--- config.mk ---
export PLATFORM = ihp-sg13g2
export DESIGN_NAME = mine_count_engine
export DESIGN_NICKNAME = d
export VERILOG_FILES = /design/src/rtl/mine_count_engine.sv
export SDC_FILE = /design/constraint.sdc
export NUM_CORES = 1
export LEC_CHECK = 0
export ABC_AREA = 1
export BUFFER_PORTS_ARGS = -buffer_cell sg13g2_buf_4
export CAP_MARGIN = 15
export CORE_MARGIN = 20
export CORE_UTILIZATION = 50
export DETAILED_ROUTE_END_ITERATION = 7
export HOLD_SLACK_MARGIN = 0.02
export PLACE_DENSITY = 0.65
export SLEW_MARGIN = 20
export SYNTH_ARGS = -nofsm -noshare
export SYNTH_HDL_FRONTEND = slang
export SYNTH_SLANG_ARGS = --single-unit
--- constraint.sdc ---
create_clock -name in_clka -period 6.2 [get_ports in_clka]
set_input_delay 0.31 -clock in_clka [delete_from_list [all_inputs] [get_ports in_clka]]
set_output_delay 0.31 -clock in_clka [all_outputs]
set_load 0.03 [all_outputs]
--- src/rtl/mine_count_engine.sv ---
// -----------------------------------------------------------------------------
// mine_count_engine
//   Captures a 5x5 mine map and walks it one cell per cycle, storing for every
//   cell the number of mines among its (up to 8) in-grid neighbours, plus a
//   running population count of the captured map.
//
//   Build option: define MINE_COUNT_ZERO_MAP_EN to add out_zero_map, a
//   registered flag per cell set when the cell is empty and has no
//   neighbouring mines.
//
// Ports
//   in_clka        clock, rising edge
//   in_rst_n       asynchronous active-low reset
//   in_start       capture in_mines and start a scan (only honoured in IDLE)
//   in_mines[24:0] mine map, bit i = cell i (row i/5, col i%5)
//   in_rd_idx[4:0] result read index, 25..31 read as zero
//   out_busy       high while scanning
//   out_done       one-cycle pulse when all counts are valid
//   out_rd_count   neighbour count of cell in_rd_idx
//   out_rd_mine    captured mine bit of cell in_rd_idx
//   out_mine_total mines in the captured map
//   out_zero_map   (optional) empty, zero-neighbour cells
// -----------------------------------------------------------------------------
module mine_count_engine (
  input  logic        in_clka,
  input  logic        in_rst_n,
  input  logic        in_start,
  input  logic [24:0] in_mines,
  input  logic [4:0]  in_rd_idx,
  output logic        out_busy,
  output logic        out_done,
  output logic [3:0]  out_rd_count,
  output logic        out_rd_mine,
`ifdef MINE_COUNT_ZERO_MAP_EN
  output logic [24:0] out_zero_map,
`endif
  output logic [4:0]  out_mine_total
);

  typedef enum logic [1:0] {ST_IDLE, ST_SCAN, ST_DONE} state_t;

  state_t           r_state, w_state_nxt;
  logic [24:0]      r_map;
  logic [4:0]       r_idx;
  logic [24:0][3:0] r_cnt;
  logic [4:0]       r_total;
  logic             r_done;
  logic [2:0]       w_row, w_col;
  logic [3:0]       w_nbr;
`ifdef MINE_COUNT_ZERO_MAP_EN
  logic [24:0]      r_zero;
`endif

  // Row/column of the cell being scanned
  always_comb begin
    w_row = 3'(r_idx / 5'd5);
    w_col = 3'(r_idx % 5'd5);
  end

  // Neighbour count of the current cell; out-of-grid positions are skipped,
  // so edges do not wrap. Max 8 fits in 4 bits.
  always_comb begin
    w_nbr = '0;
    for (int dr = -1; dr <= 1; dr++) begin
      for (int dc = -1; dc <= 1; dc++) begin
        if ((dr != 0 || dc != 0) &&
            (int'(w_row) + dr) >= 0 && (int'(w_row) + dr) < 5 &&
            (int'(w_col) + dc) >= 0 && (int'(w_col) + dc) < 5) begin
          w_nbr = w_nbr + 4'(r_map[5'((int'(w_row) + dr) * 5 + int'(w_col) + dc)]);
        end
      end
    end
  end

  always_comb begin
    w_state_nxt = r_state;
    case (r_state)
      ST_IDLE: if (in_start)      w_state_nxt = ST_SCAN;
      ST_SCAN: if (r_idx == 5'd24) w_state_nxt = ST_DONE;
      ST_DONE:                     w_state_nxt = ST_IDLE;
      default:                     w_state_nxt = ST_IDLE;
    endcase
  end

  always_ff @(posedge in_clka or negedge in_rst_n) begin
    if (!in_rst_n) begin
      r_state <= ST_IDLE;
      r_map   <= '0;
      r_idx   <= '0;
      r_cnt   <= '0;
      r_total <= '0;
      r_done  <= 1'b0;
`ifdef MINE_COUNT_ZERO_MAP_EN
      r_zero  <= '0;
`endif
    end else begin
      r_state <= w_state_nxt;
      // Pulse lands one cycle after the DONE state so busy and done never overlap
      r_done  <= (r_state == ST_DONE);
      if (r_state == ST_IDLE && in_start) begin
        r_map   <= in_mines;
        r_idx   <= '0;
        r_cnt   <= '0;
        r_total <= '0;
`ifdef MINE_COUNT_ZERO_MAP_EN
        r_zero  <= '0;
`endif
      end else if (r_state == ST_SCAN) begin
        r_cnt[r_idx] <= w_nbr;
        if (r_map[r_idx]) r_total <= r_total + 5'd1;
`ifdef MINE_COUNT_ZERO_MAP_EN
        r_zero[r_idx] <= ~r_map[r_idx] & (w_nbr == 4'd0);
`endif
        if (r_idx != 5'd24) r_idx <= r_idx + 5'd1;
      end
    end
  end

  always_comb begin
    out_rd_count = '0;
    out_rd_mine  = 1'b0;
    if (in_rd_idx < 5'd25) begin
      out_rd_count = r_cnt[in_rd_idx];
      out_rd_mine  = r_map[in_rd_idx];
    end
  end

  assign out_busy       = (r_state == ST_SCAN);
  assign out_done       = r_done;
  assign out_mine_total = r_total;
`ifdef MINE_COUNT_ZERO_MAP_EN
  assign out_zero_map   = r_zero;
`endif

endmodule
--- ihp-sg13g2_excerpts/config.mk ---
# Some lines of ihp-sg13g2/config.mk
# The design's config.mk overrides what is set with ?=.
export DONT_USE_CELLS += \
sg13g2_lgcp_1 \
sg13g2_sighold \
sg13g2_slgcp_1 \
sg13g2_dfrbp_2
export IO_PLACER_V ?= Metal2
export IO_PLACER_H ?= Metal3
export CORE_MARGIN ?= 17.5
export PLACE_DENSITY ?= 0.65
export MIN_ROUTING_LAYER    ?= Metal2
export MAX_ROUTING_LAYER    ?= Metal5
--- ihp-sg13g2_excerpts/tech.lef ---
# Some lines of ihp-sg13g2/lef/sg13g2_tech.lef
LAYER Metal1
  TYPE ROUTING ;
  DIRECTION HORIZONTAL ;
  PITCH 0.42 ;
  WIDTH 0.16 ;
END Metal1
LAYER Metal2
  TYPE ROUTING ;
  DIRECTION VERTICAL ;
  PITCH 0.48 ;
  WIDTH 0.20 ;
END Metal2
LAYER Metal3
  TYPE ROUTING ;
  DIRECTION HORIZONTAL ;
  PITCH 0.42 ;
  WIDTH 0.20 ;
END Metal3
LAYER Metal4
  TYPE ROUTING ;
  DIRECTION VERTICAL ;
  PITCH 0.48 ;
  WIDTH 0.20 ;
END Metal4
LAYER Metal5
  TYPE ROUTING ;
  DIRECTION HORIZONTAL ;
  PITCH 0.42 ;
  WIDTH 0.20 ;
END Metal5
# Some lines of ihp-sg13g2/lef/sg13g2_stdcell.lef
SITE CoreSite
  CLASS CORE ;
  SIZE 0.48 BY 3.78 ;
END CoreSite
--- ihp-sg13g2_excerpts/setRC.tcl ---
# Some lines of ihp-sg13g2/setRC.tcl
# Resistance in kohm and capacitance in pF, per um of wire. Final timing uses extracted values instead.
set_layer_rc -layer Metal2 -resistance 2.53519E-03 -capacitance 1.69121E-04
set_layer_rc -layer Metal3 -resistance 1.54329E-03 -capacitance 1.82832E-04
set_layer_rc -layer Metal4 -resistance 6.31424E-04 -capacitance 1.66454E-04
set_layer_rc -layer Metal5 -resistance 6.84051E-04 -capacitance 8.57431E-05
set_wire_rc -signal -resistance 2.07259E-03 -capacitance 1.73072E-04
set_wire_rc -clock -resistance 2.48603E-03 -capacitance 1.44812E-04
--- ihp-sg13g2_excerpts/cells.lib ---
/* Parts of the Liberty data used for synthesis and timing (excerpt, values as in the source). It
   holds, for a selection of cell families, the type with the most total area after synthesis of the
   first run. Some cells of the worst setup path after synthesis of the first run are included.
   Delay tables are given for some arcs of that path. Other cells, attributes and tables are
   omitted. */
/* ihp-sg13g2/lib/sg13g2_stdcell_typ_1p20V_25C.lib */
library (sg13g2_stdcell_typ_1p20V_25C) {
  delay_model : table_lookup;
  capacitive_load_unit (1,pf);
  leakage_power_unit : "1pW";
  time_unit : "1ns";
  voltage_unit : "1V";
  input_threshold_pct_fall : 50;
  input_threshold_pct_rise : 50;
  nom_temperature : 25;
  nom_voltage : 1.2;
  output_threshold_pct_fall : 50;
  output_threshold_pct_rise : 50;
  slew_lower_threshold_pct_fall : 20;
  slew_lower_threshold_pct_rise : 20;
  slew_upper_threshold_pct_fall : 80;
  slew_upper_threshold_pct_rise : 80;
  operating_conditions (sg13g2_stdcell_typ_1p20V_25C) {
    process : 1;
    temperature : 25;
    voltage : 1.2;
  }
  lu_table_template (TIMING_DELAY_7x7ds1) {
    variable_1 : input_net_transition;
    variable_2 : total_output_net_capacitance;
  }
  cell (sg13g2_buf_8) {
    area : 23.5872;
    pin (X) {
      direction : "output";
      function : "A";
      timing () {
        related_pin : "A";
        timing_sense : positive_unate;
        timing_type : combinational;
        cell_fall (TIMING_DELAY_7x7ds1) {
          index_1 ("0.0186, 0.0966, 0.174, 0.3294, 0.6408, 1.263, 2.5074");
          index_2 ("0.001, 0.1872, 0.312, 0.5184, 0.864, 1.44, 2.4");
          values ( \
            "0.0630408, 0.128584, 0.164302, 0.222447, 0.319423, 0.480942, 0.749679", \
            "0.100198, 0.166951, 0.202729, 0.260967, 0.357986, 0.519298, 0.787991", \
            "0.124937, 0.193854, 0.229647, 0.287936, 0.384826, 0.546217, 0.814808", \
            "0.160674, 0.234479, 0.270332, 0.328381, 0.425315, 0.58644, 0.855168", \
            "0.209615, 0.292884, 0.329405, 0.386781, 0.483137, 0.643491, 0.912004", \
            "0.270826, 0.368124, 0.405768, 0.465241, 0.5607, 0.720198, 0.98756", \
            "0.347584, 0.465706, 0.509064, 0.569767, 0.666411, 0.82741, 1.09411" \
          );
        }
      }
    }
    pin (A) {
      direction : "input";
      capacitance : 0.00856578;
    }
  }
  cell (sg13g2_dfrbpq_1) {
    area : 48.9888;
    cell_leakage_power : 510.516;
    pin (Q) {
      direction : "output";
      function : "IQ";
    }
    pin (CLK) {
      direction : "input";
      capacitance : 0.00276968;
    }
    pin (D) {
      direction : "input";
      capacitance : 0.00141962;
    }
    pin (RESET_B) {
      direction : "input";
      capacitance : 0.00508666;
    }
    ff (IQ,IQN) {
      clear : "RESET_B'";
      clocked_on : "CLK";
      next_state : "D";
    }
  }
  cell (sg13g2_inv_1) {
    area : 5.4432;
    cell_leakage_power : 63.0032;
    pin (Y) {
      direction : "output";
      function : "!(A)";
    }
    pin (A) {
      direction : "input";
      capacitance : 0.00286745;
    }
  }
  cell (sg13g2_inv_2) {
    area : 7.2576;
    pin (Y) {
      direction : "output";
      function : "!(A)";
      timing () {
        related_pin : "A";
        timing_sense : negative_unate;
        timing_type : combinational;
        cell_fall (TIMING_DELAY_7x7ds1) {
          index_1 ("0.0186, 0.0966, 0.174, 0.3294, 0.6408, 1.263, 2.5074");
          index_2 ("0.001, 0.0468, 0.078, 0.1296, 0.216, 0.36, 0.6");
          values ( \
            "0.0173028, 0.0716669, 0.106156, 0.163123, 0.258475, 0.417396, 0.68226", \
            "0.0342181, 0.117249, 0.15504, 0.213225, 0.308645, 0.46743, 0.732307", \
            "0.0429622, 0.15119, 0.195612, 0.259395, 0.357625, 0.516723, 0.781222", \
            "0.0539328, 0.201876, 0.259013, 0.336465, 0.4471, 0.613105, 0.878538", \
            "0.0687964, 0.27678, 0.354385, 0.456963, 0.594909, 0.787725, 1.07158", \
            "0.0883517, 0.380479, 0.491683, 0.632519, 0.819937, 1.06572, 1.40555", \
            "0.113438, 0.515765, 0.676644, 0.88139, 1.14059, 1.48104, 1.92428" \
          );
        }
      }
    }
    pin (A) {
      direction : "input";
      capacitance : 0.00567488;
    }
  }
  cell (sg13g2_nand2_1) {
    area : 7.2576;
    cell_leakage_power : 81.2456;
    pin (Y) {
      direction : "output";
      function : "!(A*B)";
      timing () {
        related_pin : "A";
        timing_sense : negative_unate;
        timing_type : combinational;
        cell_fall (TIMING_DELAY_7x7ds1) {
          index_1 ("0.0186, 0.0966, 0.174, 0.3294, 0.6408, 1.263, 2.5074");
          index_2 ("0.001, 0.0234, 0.039, 0.0648, 0.108, 0.18, 0.3");
          values ( \
            "0.0301493, 0.124142, 0.187883, 0.29313, 0.469409, 0.762919, 1.25192", \
            "0.0529312, 0.165599, 0.230177, 0.335584, 0.511926, 0.805905, 1.2946", \
            "0.0657727, 0.201198, 0.27019, 0.377409, 0.55381, 0.84744, 1.33675", \
            "0.083334, 0.257155, 0.338092, 0.455491, 0.636576, 0.930417, 1.41947", \
            "0.108238, 0.339725, 0.442995, 0.58445, 0.789091, 1.09727, 1.58804", \
            "0.142924, 0.458353, 0.594399, 0.778627, 1.03151, 1.38982, 1.91688", \
            "0.191579, 0.617376, 0.80621, 1.05328, 1.38733, 1.84044, 2.47157" \
          );
        }
      }
    }
    pin (A) {
      direction : "input";
      capacitance : 0.00288593;
    }
    pin (B) {
      direction : "input";
      capacitance : 0.00297812;
    }
  }
  cell (sg13g2_nor2_1) {
    area : 7.2576;
    cell_leakage_power : 82.9235;
    pin (Y) {
      direction : "output";
      function : "!(A+B)";
    }
    pin (A) {
      direction : "input";
      capacitance : 0.00304068;
    }
    pin (B) {
      direction : "input";
      capacitance : 0.00291906;
    }
  }
  cell (sg13g2_o21ai_1) {
    area : 9.072;
    cell_leakage_power : 126.64;
    pin (Y) {
      direction : "output";
      function : "!((A1+A2)*B1)";
    }
    pin (A1) {
      direction : "input";
      capacitance : 0.00337155;
    }
    pin (A2) {
      direction : "input";
      capacitance : 0.0033406;
    }
    pin (B1) {
      direction : "input";
      capacitance : 0.00320963;
    }
  }
}
* Cells and area after synthesis of the first run, for the excerpt's cell types
Cells by type:
- dfrbpq_1 | number 118, area of all instances 5780.7 sq um
- nand2_1 | number 278, area of all instances 2017.6 sq um
- o21ai_1 | number 123, area of all instances 1115.9 sq um
- nor2_1 | number 115, area of all instances 834.6 sq um
- inv_1 | number 131, area of all instances 713.1 sq um
- buf_8 | number 9, area of all instances 212.3 sq um
- inv_2 | number 4, area of all instances 29.0 sq um
- other types (27) | number 423, area of all instances 4167.2 sq um
- total | number 1201, area of all instances 14870.4 sq um

* Worst setup path after synthesis of the first run, arc by arc
Ideal clock, no wire load.
Start of the path: kind reg2reg, clock arrival at the launching flip-flop 0.0000 ns
Arcs:
- dfrbpq_1 | pins CLK->Q, edge in and out rise->rise, slew at the input 0.0000 ns, load 0.0233 pF, cell delay 0.2123 ns
- inv_2 | pins A->Y, edge in and out rise->fall, slew at the input 0.1029 ns, load 0.0204 pF, cell delay 0.0710 ns
- nor2_2 | pins B->Y, edge in and out fall->rise, slew at the input 0.0510 ns, load 0.0061 pF, cell delay 0.0563 ns
- nand2_1 | pins A->Y, edge in and out rise->fall, slew at the input 0.0488 ns, load 0.0036 pF, cell delay 0.0505 ns
- buf_4 | pins A->X, edge in and out fall->fall, slew at the input 0.0383 ns, load 0.0319 pF, cell delay 0.0934 ns
- a21oi_2 | pins A1->Y, edge in and out fall->rise, slew at the input 0.0394 ns, load 0.0088 pF, cell delay 0.0727 ns
- inv_2 | pins A->Y, edge in and out rise->fall, slew at the input 0.0675 ns, load 0.0113 pF, cell delay 0.0442 ns
- a21oi_2 | pins A1->Y, edge in and out fall->rise, slew at the input 0.0317 ns, load 0.0152 pF, cell delay 0.0892 ns
- nand3_1 | pins C->Y, edge in and out rise->fall, slew at the input 0.0898 ns, load 0.0026 pF, cell delay 0.0909 ns
- nor2b_2 | pins B_N->Y, edge in and out fall->fall, slew at the input 0.0559 ns, load 0.0084 pF, cell delay 0.0974 ns
- buf_8 | pins A->X, edge in and out fall->fall, slew at the input 0.0317 ns, load 0.0357 pF, cell delay 0.0816 ns
- nand2_1 | pins A->Y, edge in and out fall->rise, slew at the input 0.0293 ns, load 0.0027 pF, cell delay 0.0308 ns
- [17 not listed]
- nand3_1 | pins B->Y, edge in and out rise->fall, slew at the input 0.0585 ns, load 0.0083 pF, cell delay 0.1124 ns
- nand2_2 | pins A->Y, edge in and out fall->rise, slew at the input 0.0965 ns, load 0.0091 pF, cell delay 0.0549 ns
- nand2b_1 | pins B->Y, edge in and out rise->fall, slew at the input 0.0462 ns, load 0.0057 pF, cell delay 0.0668 ns
- nand3_1 | pins A->Y, edge in and out fall->rise, slew at the input 0.0501 ns, load 0.0060 pF, cell delay 0.0510 ns
- nand2_2 | pins B->Y, edge in and out rise->fall, slew at the input 0.0520 ns, load 0.0136 pF, cell delay 0.0728 ns
- nor2_2 | pins B->Y, edge in and out fall->rise, slew at the input 0.0572 ns, load 0.0146 pF, cell delay 0.0868 ns
- nand2_2 | pins B->Y, edge in and out rise->fall, slew at the input 0.0828 ns, load 0.0036 pF, cell delay 0.0593 ns
- buf_4 | pins A->X, edge in and out fall->fall, slew at the input 0.0391 ns, load 0.0260 pF, cell delay 0.0897 ns
- nand2_2 | pins A->Y, edge in and out fall->rise, slew at the input 0.0352 ns, load 0.0203 pF, cell delay 0.0545 ns
- buf_8 | pins A->X, edge in and out rise->rise, slew at the input 0.0602 ns, load 0.0292 pF, cell delay 0.0872 ns
- nand3_1 | pins A->Y, edge in and out rise->fall, slew at the input 0.0298 ns, load 0.0028 pF, cell delay 0.0589 ns
- nand2_1 | pins A->Y, edge in and out fall->rise, slew at the input 0.0673 ns, load 0.0014 pF, cell delay 0.0372 ns
At the end point: arrival 3.0131 ns, required time 6.0822 ns, slack 3.0690 ns

==> key figures, run 1 <==
Run status
  • Status: complete, but fails checks
  • Failing checks: fanout limit

CTS
  • Hold_buf cts: 0
  • TritonCTS buffer count: 49
  • Post-CTS setup buffer count: 0
  • Worst-path clk slew: 0.03 ns
  • H-tree levels: 5
  • Clock Tree Root: buf_8
  • Worst-Skew Late Latency: 0.37 ns
  • Max Buffers Root-to-Sink: 3
  • Clock sink count: 118
  • CTS tree: done
  • Cts repair resizes: 0

Cells and area
  • Share of layout cells above drive strength 1: 0.102
  • Final net count: 1358
  • Fill cell count: 1606
  • Area grow syn2layout: 14.9%
  • Antenna diode count: 0

Timing
  • Slack of the critical path: 1.97 ns
  • Minimum clock period: 4.23 ns
  • Final Hold Fails: 0
  • Max Freq: 236 MHz
  • Fin crit share: 0.683
  • RSZ-0062 raised after global routing: no
  • Worst-margin pin slew: 0.525 ns
  • Setup TNS: 0 ns
  • Hold slack: 0.105 ns
  • Endpoints failing setup: 0
  • Max Slew Vio Count: 0
  • Clk_skew: 0.00709 ns
  • Slew HR: 0.791
  • Max-fanout violation count: 1

Global routing
  • Initial antenna violation count: 0
  • Number of global-route vias before repair: 8170
  • Pin count of the biggest net entering global routing: 17
  • First-pass GRT wire length: 54.8 mm
  • GRT Total Usage: 0.106
  • Grt ovf: 0

Die
  • Core Box Area: 28600 um^2
  • Starting Density: 0.520
  • Die area: 45100 um^2
  • # IOs: 45
  • Chip height: 212 um
  • Row count: 44
  • N_taps: 0
  • Die W: 212 um

Yosys
  • Mapped Area: 14900 um^2
  • Sequential area share after synthesis: 0.389
  • Number of synthesized register bits: 118
  • Syn Inst Count: 1201
  • Distinct cells, synth: 34
  • Mean Syn Cell Area: 12.4 um^2
  • Synth top area cells: dfrbpq_1 39%, nand2_1 14%, nand3_1 8.5%
  • Commonest register cell after synthesis: dfrbpq_1
  • Yosys top cell area share: 0.389
  • Area leader, netlist: dfrbpq_1
  • Synth Net Count: 1234
  • YS warnings: 1

Drt
  • Drt drc: 0
  • WL per Instance: 26.6 um
  • First drt pass iteration count: 5
  • DRT Wirelength: 35.5 mm
  • Via count: 8377
  • Post-route ant nets: 0
  • 1st-iter DRT viols: 467
  • Drt via density: 6.28

Worst setup path
  • Crit path max-delay cell type: dfrbpq_1
  • RR Endpoint: r_cnt[57]
  • Reg-to-reg startpoint: r_idx[3]
  • Crit path required time: 6.45 ns
  • Worst-path maximum fanout: 8
  • WS Path Type: reg -> reg
  • CP arrival: 4.48 ns
  • R2R depth: 38
  • Nature of the critical path startpoint: flip-flop
  • Setup crit end kind: flip-flop
  • Most used cell, CP: nand2_2
  • Slowest stage delay, CP: 0.28 ns
  • R2r setup slk: 1.97 ns

Job
  • Max Cap Viol: 0

Hold path
  • Hold crit path type: in -> reg
  • Hold EP: r_map[20]
  • Hold Path Depth: 3
  • Hold path start: in_mines[20]

Placement
  • I/O Buffers: 44
  • Post-DP HPWL: 27.9 mm
  • Routability congestion estimate: 0.553
  • Place WS: 2.05 ns
-- critical path, delay by kind of cell (launching register included) --
family | cells | cell delay (ns)
AND/OR/NAND/NOR | 31 | 2.73
flip-flops | 1 | 0.28
buffers and inverters | 4 | 0.77
XOR/XNOR | 1 | 0.15
AO/OA/AOI/OAI | 2 | 0.21
-- area by class of cell --
cell class	count	area [um^2]	area share
clock buffers	49	1500	0.0880
repair buffers	134	1290	0.0756
clock inverters	10	54.4	0.00319
multi-input cells	883	7670	0.449
inverters	139	786	0.0460
flip-flops and latches	118	5780	0.338
-- state kept, by name (all words and copies together) (netlist names) --
signal,flops
r_cnt,80
r_idx,5
r_state,2
out_mine_total,5
out_done,1
r_map,25
-- logic make-up (layout without fill, tap and decap cells) --
logic type | after synthesis | in the layout | share of synthesized area
multiplexers | 11 | 11 | 0.0134
flip-flops | 118 | 118 | 0.389
AO/OA/AOI/OAI | 218 | 218 | 0.140
XOR/XNOR | 10 | 10 | 0.00976
buffers and inverters | 200 | 332 | 0.0955
AND/OR/NAND/NOR | 644 | 644 | 0.353
-- stage by stage --
stage                     std cells  cell area (um^2)  utilization
after global routing           1333             17100        0.598
after global placement         1274             15500        0.543
final                          1333             17100        0.598
after detailed placement       1274             15500        0.543
after floorplan                1201             14900            -
after CTS                      1333             17100        0.598
-- Yosys cell counts (5+ instances only) --
library cell / n
o21ai_1: 123
a21o_1: 9
nor2_1: 115
nor2b_1: 10
buf_1: 39
nand2_2: 22
nand2_1: 278
buf_8: 9
a22oi_1: 12
buf_2: 9
a21oi_1: 66
and2_1: 7
mux2_1: 11
inv_1: 131
nand3_1: 140
nand2b_1: 22
dfrbpq_1: 118
xnor2_1: 7
nor3_1: 21
nor2_2: 5
nand4_1: 13
-- worst max path at each step --
stage               startpoint         to  cells after the start
floorplan             r_idx[3]  r_cnt[30]                     40
global placement      r_idx[4]  r_cnt[32]                     39
detailed placement    r_idx[3]  r_cnt[32]                     38
CTS                   r_idx[3]  r_cnt[57]                     38
global route          r_idx[3]  r_cnt[30]                     38
finish                r_idx[3]  r_cnt[57]                     38
-- layout by cell type, fill, tap and decap left out, types with 4 or more instances in the layout --
cell type	n
a21o_1	9
a21oi_1	66
a21oi_2	4
a221oi_1	4
a22oi_1	12
and2_1	7
buf_1	90
buf_16	16
buf_4	44
buf_8	33
dfrbpq_1	118
inv_1	141
inv_2	4
inv_4	4
mux2_1	11
nand2_1	278
nand2_2	22
nand2b_1	22
nand3_1	140
nand4_1	13
nor2_1	115
nor2_2	5
nor2b_1	10
nor3_1	21
o21ai_1	123
xnor2_1	7
-- per-layer routing --
layer	global-route usage	vias up	routed length (um)
Metal5	0	-	6
Metal4	0.00374	2	1540
Metal3	0.181	241	17200
Metal2	0.246	3873	16700
Metal1	-	4261	-
Power of run 1 is left out: the tool's default activity adds up to more than one toggle a clock period on the data nets, which glitch-free logic cannot reach.
==> run 2: changes to the inputs <==
ABC_AREA = 0   (was 1)
PLACE_DENSITY = 0.68   (was 0.65)
clock period = 3.4 ns   (was 6.2 ns; I/O delays follow)
==> run 2 against run 1 <==
The flow still finishes with violations (fanout limit); sequential share of layout area is 1.1 points higher; core utilization is 1.1 points higher; die area is 4.7% lower; cell count is 25% lower; synthesized cell count is 29% lower; global-route usage is 0.38 points lower; register-to-register slack worse by 1.5 ns; clock skew is 0.013 ns higher; flip-flop and latch count stayed put; critical endpoint is now r_cnt[38]; largest cell class unchanged.
==> key figures, run 2 <==
Die
  • Die W: 207 um (-2.4%)
  • Die area: 43000 um^2 (-4.7%)
  • # IOs: 45 (unchanged)
  • Chip height: 207 um (-2.4%)
  • N_taps: 0 (unchanged)
  • Starting Density: 0.516 (-0.00408)
  • Core Box Area: 27200 um^2 (-5.0%)
  • Row count: 43 (-2.3%)

Yosys
  • Mapped Area: 14000 um^2 (-5.7%)
  • YS warnings: 1 (unchanged)
  • Number of synthesized register bits: 118 (unchanged)
  • Yosys top cell area share: 0.412 (+0.0237)
  • Synth Net Count: 886 (-28%)
  • Commonest register cell after synthesis: dfrbpq_1
  • Mean Syn Cell Area: 16.4 um^2 (+33%)
  • Distinct cells, synth: 37 (+8.8%)
  • Most frequent cells after synthesis: 145 x o21ai_1, 118 x dfrbpq_1, 103 x nand3_1
  • Synth top area cells: dfrbpq_1 41%, o21ai_1 9.4%, mux4_1 9.2%
  • Syn Inst Count: 853 (-29%)
  • Top-count cell post-synth: o21ai_1
  • Area leader, netlist: dfrbpq_1
  • Sequential area share after synthesis: 0.412 (+0.0237)

Worst setup path
  • Reg-to-reg startpoint: r_idx[3]
  • Crit path required time: 3.64 ns (-2.81 ns)
  • Nature of the critical path startpoint: flip-flop
  • Worst-path maximum fanout: 8 (unchanged)
  • CP arrival: 3.22 ns (-1.26 ns)
  • WS Path Type: reg -> reg
  • Setup crit end kind: flip-flop
  • R2R depth: 15 (-61%)
  • R2r setup slk: 0.42 ns (-1.54 ns)
  • RR Endpoint: r_cnt[38]

Global routing
  • Number of global-route vias before repair: 7298 (-11%)
  • Pin count of the biggest net entering global routing: 17 (unchanged)
  • First-pass GRT wire length: 50.6 mm (-7.6%)
  • Initial antenna violation count: 0 (unchanged)
  • Grt ovf: 0 (unchanged)
  • GRT Total Usage: 0.102 (-0.00383)

CTS
  • Clock sink count: 118 (unchanged)
  • TritonCTS buffer count: 49 (unchanged)
  • Post-CTS setup buffer count: 0 (unchanged)
  • Worst-Skew Late Latency: 0.38 ns (about the same)
  • Max Buffers Root-to-Sink: 3 (unchanged)
  • CTS tree: done
  • Worst-path clk slew: 0.03 ns (about the same)
  • H-tree levels: 5 (unchanged)
  • Clock Tree Root: buf_8

Cells and area
  • Antenna diode count: 0 (unchanged)
  • Most common cell after layout, fill and taps aside: o21ai_1
  • Most frequent cells in the layout: 145 x o21ai_1, 118 x dfrbpq_1, 108 x buf_1, 103 x nand3_1
  • Share of layout cells above drive strength 1: 0.102 (about the same)
  • Area grow syn2layout: 17.9%
  • Max reg flops: 80 (unchanged)
  • Biggest register: r_cnt
  • Largest registers: r_cnt: 80 flops, r_map: 25 flops
  • Final net count: 1025 (-25%)

Drt
  • 1st-iter DRT viols: 573 (+23%)
  • Metal4 WL post-DR: 2.03 mm (+32%)
  • DRT Wirelength: 32.4 mm (-8.8%)
  • WL Metal3: 14.2 mm (-18%)
  • Via count: 7409 (-12%)
  • WL per Instance: 32.4 um (+22%)
  • First drt pass iteration count: 5 (unchanged)
  • Routed length on Metal2: 16.0 mm (-4.1%)
  • Post-route ant nets: 0 (unchanged)
  • Drt via density: 7.41 (+18%)
  • Drt drc: 0 (unchanged)

Placement
  • I/O Buffers: 44 (unchanged)
  • Routability congestion estimate: 0.570 (+2.9%)
  • Post-DP HPWL: 24.2 mm (-13%)

Run status
  • Status: complete, but fails checks
  • Failing checks: fanout limit

Timing
  • Max Freq: 336 MHz (+42%)
  • Max-fanout violation count: 1 (unchanged)
  • Clk_skew: 0.0198 ns (+0.0127 ns)
  • Fin crit share: 0.876 (+0.193)
  • RSZ-0062 raised after global routing: no
  • Slew HR: 0.814 (+0.0230)
  • Max Slew Vio Count: 0 (unchanged)
  • Worst-margin pin slew: 0.467 ns (-0.0577 ns)
  • Endpoints failing setup: 0 (unchanged)
  • Minimum clock period: 2.98 ns (-1.26 ns)
  • Setup TNS: 0 ns (unchanged)
  • Final Hold Fails: 0 (unchanged)

Hold path
  • Hold Path Depth: 3 (unchanged)
  • Hold crit path type: in -> reg
  • Hold EP: r_map[0]
  • Hold path start: in_start

Job
  • Max Cap Viol: 0 (unchanged)
run 2: cell count changes after synthesis, sizes merged, moves of 9 or more:
| cell | delta |
|---|---|
| a21oi | -35 |
| a221oi | +11 |
| buf | +30 |
| inv | -122 |
| mux2 | +41 |
| mux4 | +34 |
| nand2 | -237 |
| nand2b | -11 |
| nand3 | -37 |
| nor2 | -56 |
| nor3 | -9 |
| o21ai | +22 |
run 2: cells by family (layout without fill, tap and decap cells):
| family | after synthesis | count (layout) | synth area share |
|---|---|---|---|
| and+or+nand+nor | 304 | 304 | 0.187 |
| AOI/OAI and AO/OA | 222 | 222 | 0.154 |
| DFF | 118 | 118 | 0.412 |
| buffers and inverters | 108 | 255 | 0.0716 |
| muxes | 86 | 86 | 0.160 |
| xor gates and xnor gates | 15 | 15 | 0.0155 |
run 2: how the worst max path moves through the flow:
stage	startpoint	end	slack, ns
after floorplan	r_idx[3]	r_cnt[25]	1.10
after global placement	r_idx[0]	r_cnt[62]	0.53
after detailed placement	r_idx[0]	r_cnt[50]	0.46
after CTS	r_idx[0]	r_cnt[50]	0.45
after global routing	r_idx[1]	r_cnt[58]	0.17
final	r_idx[3]	r_cnt[38]	0.42
run 2: what timing repair did:
action,CTS,global route
hold endpoints to repair,30,0
hold buffers,26,0
resized for setup,0,0
run 2: area by class of cell:
type / count / area (um^2)
fill: 1367 / 10600
sequential: 118 / 5780
timing repair buffer: 179 / 1860
clock buffer: 49 / 1500
clock inverter: 10 / 54.4
inverter: 17 / 102
multi-input combinational: 627 / 7230
run 2: per-layer routing:
layer   up-vias  global-route usage  part of all wire
Metal4       18             0.00303             0.063
Metal2     3511               0.256              0.50
Metal1     3506                   -                 -
Metal3      374               0.160              0.44
Metal5        -                   0            0.0034
run 2: through the flow:
stage                     utilization  instance area (um^2)  instances  hold slack [ns]  setup slack [ns]
after detailed placement        0.536                 14500        915            0.257             0.459
final                           0.609                 16500       1000            0.182             0.421
after floorplan                     -                 14000        853            0.240              1.10
after CTS                       0.609                 16500       1000            0.171             0.454
after global placement          0.536                 14500        915            0.252             0.530
after global routing            0.609                 16500       1000            0.204             0.171
run 2: worst max-delay path, cell delays in order (launching register included):
cell,delay [ns]
dfrbpq_1,0.20
buf_1,0.18
buf_1,0.19
nor2b_1,0.20
a22oi_1,0.11
o21ai_1,0.13
a221oi_1,0.11
or4_1,0.31
xor2_1,0.13
xnor2_1,0.15
xnor2_1,0.18
xor2_1,0.18
nor2_1,0.08
o21ai_1,0.35
buf_1,0.25
o21ai_1,0.11
Power of run 2 is left out for the same reason.
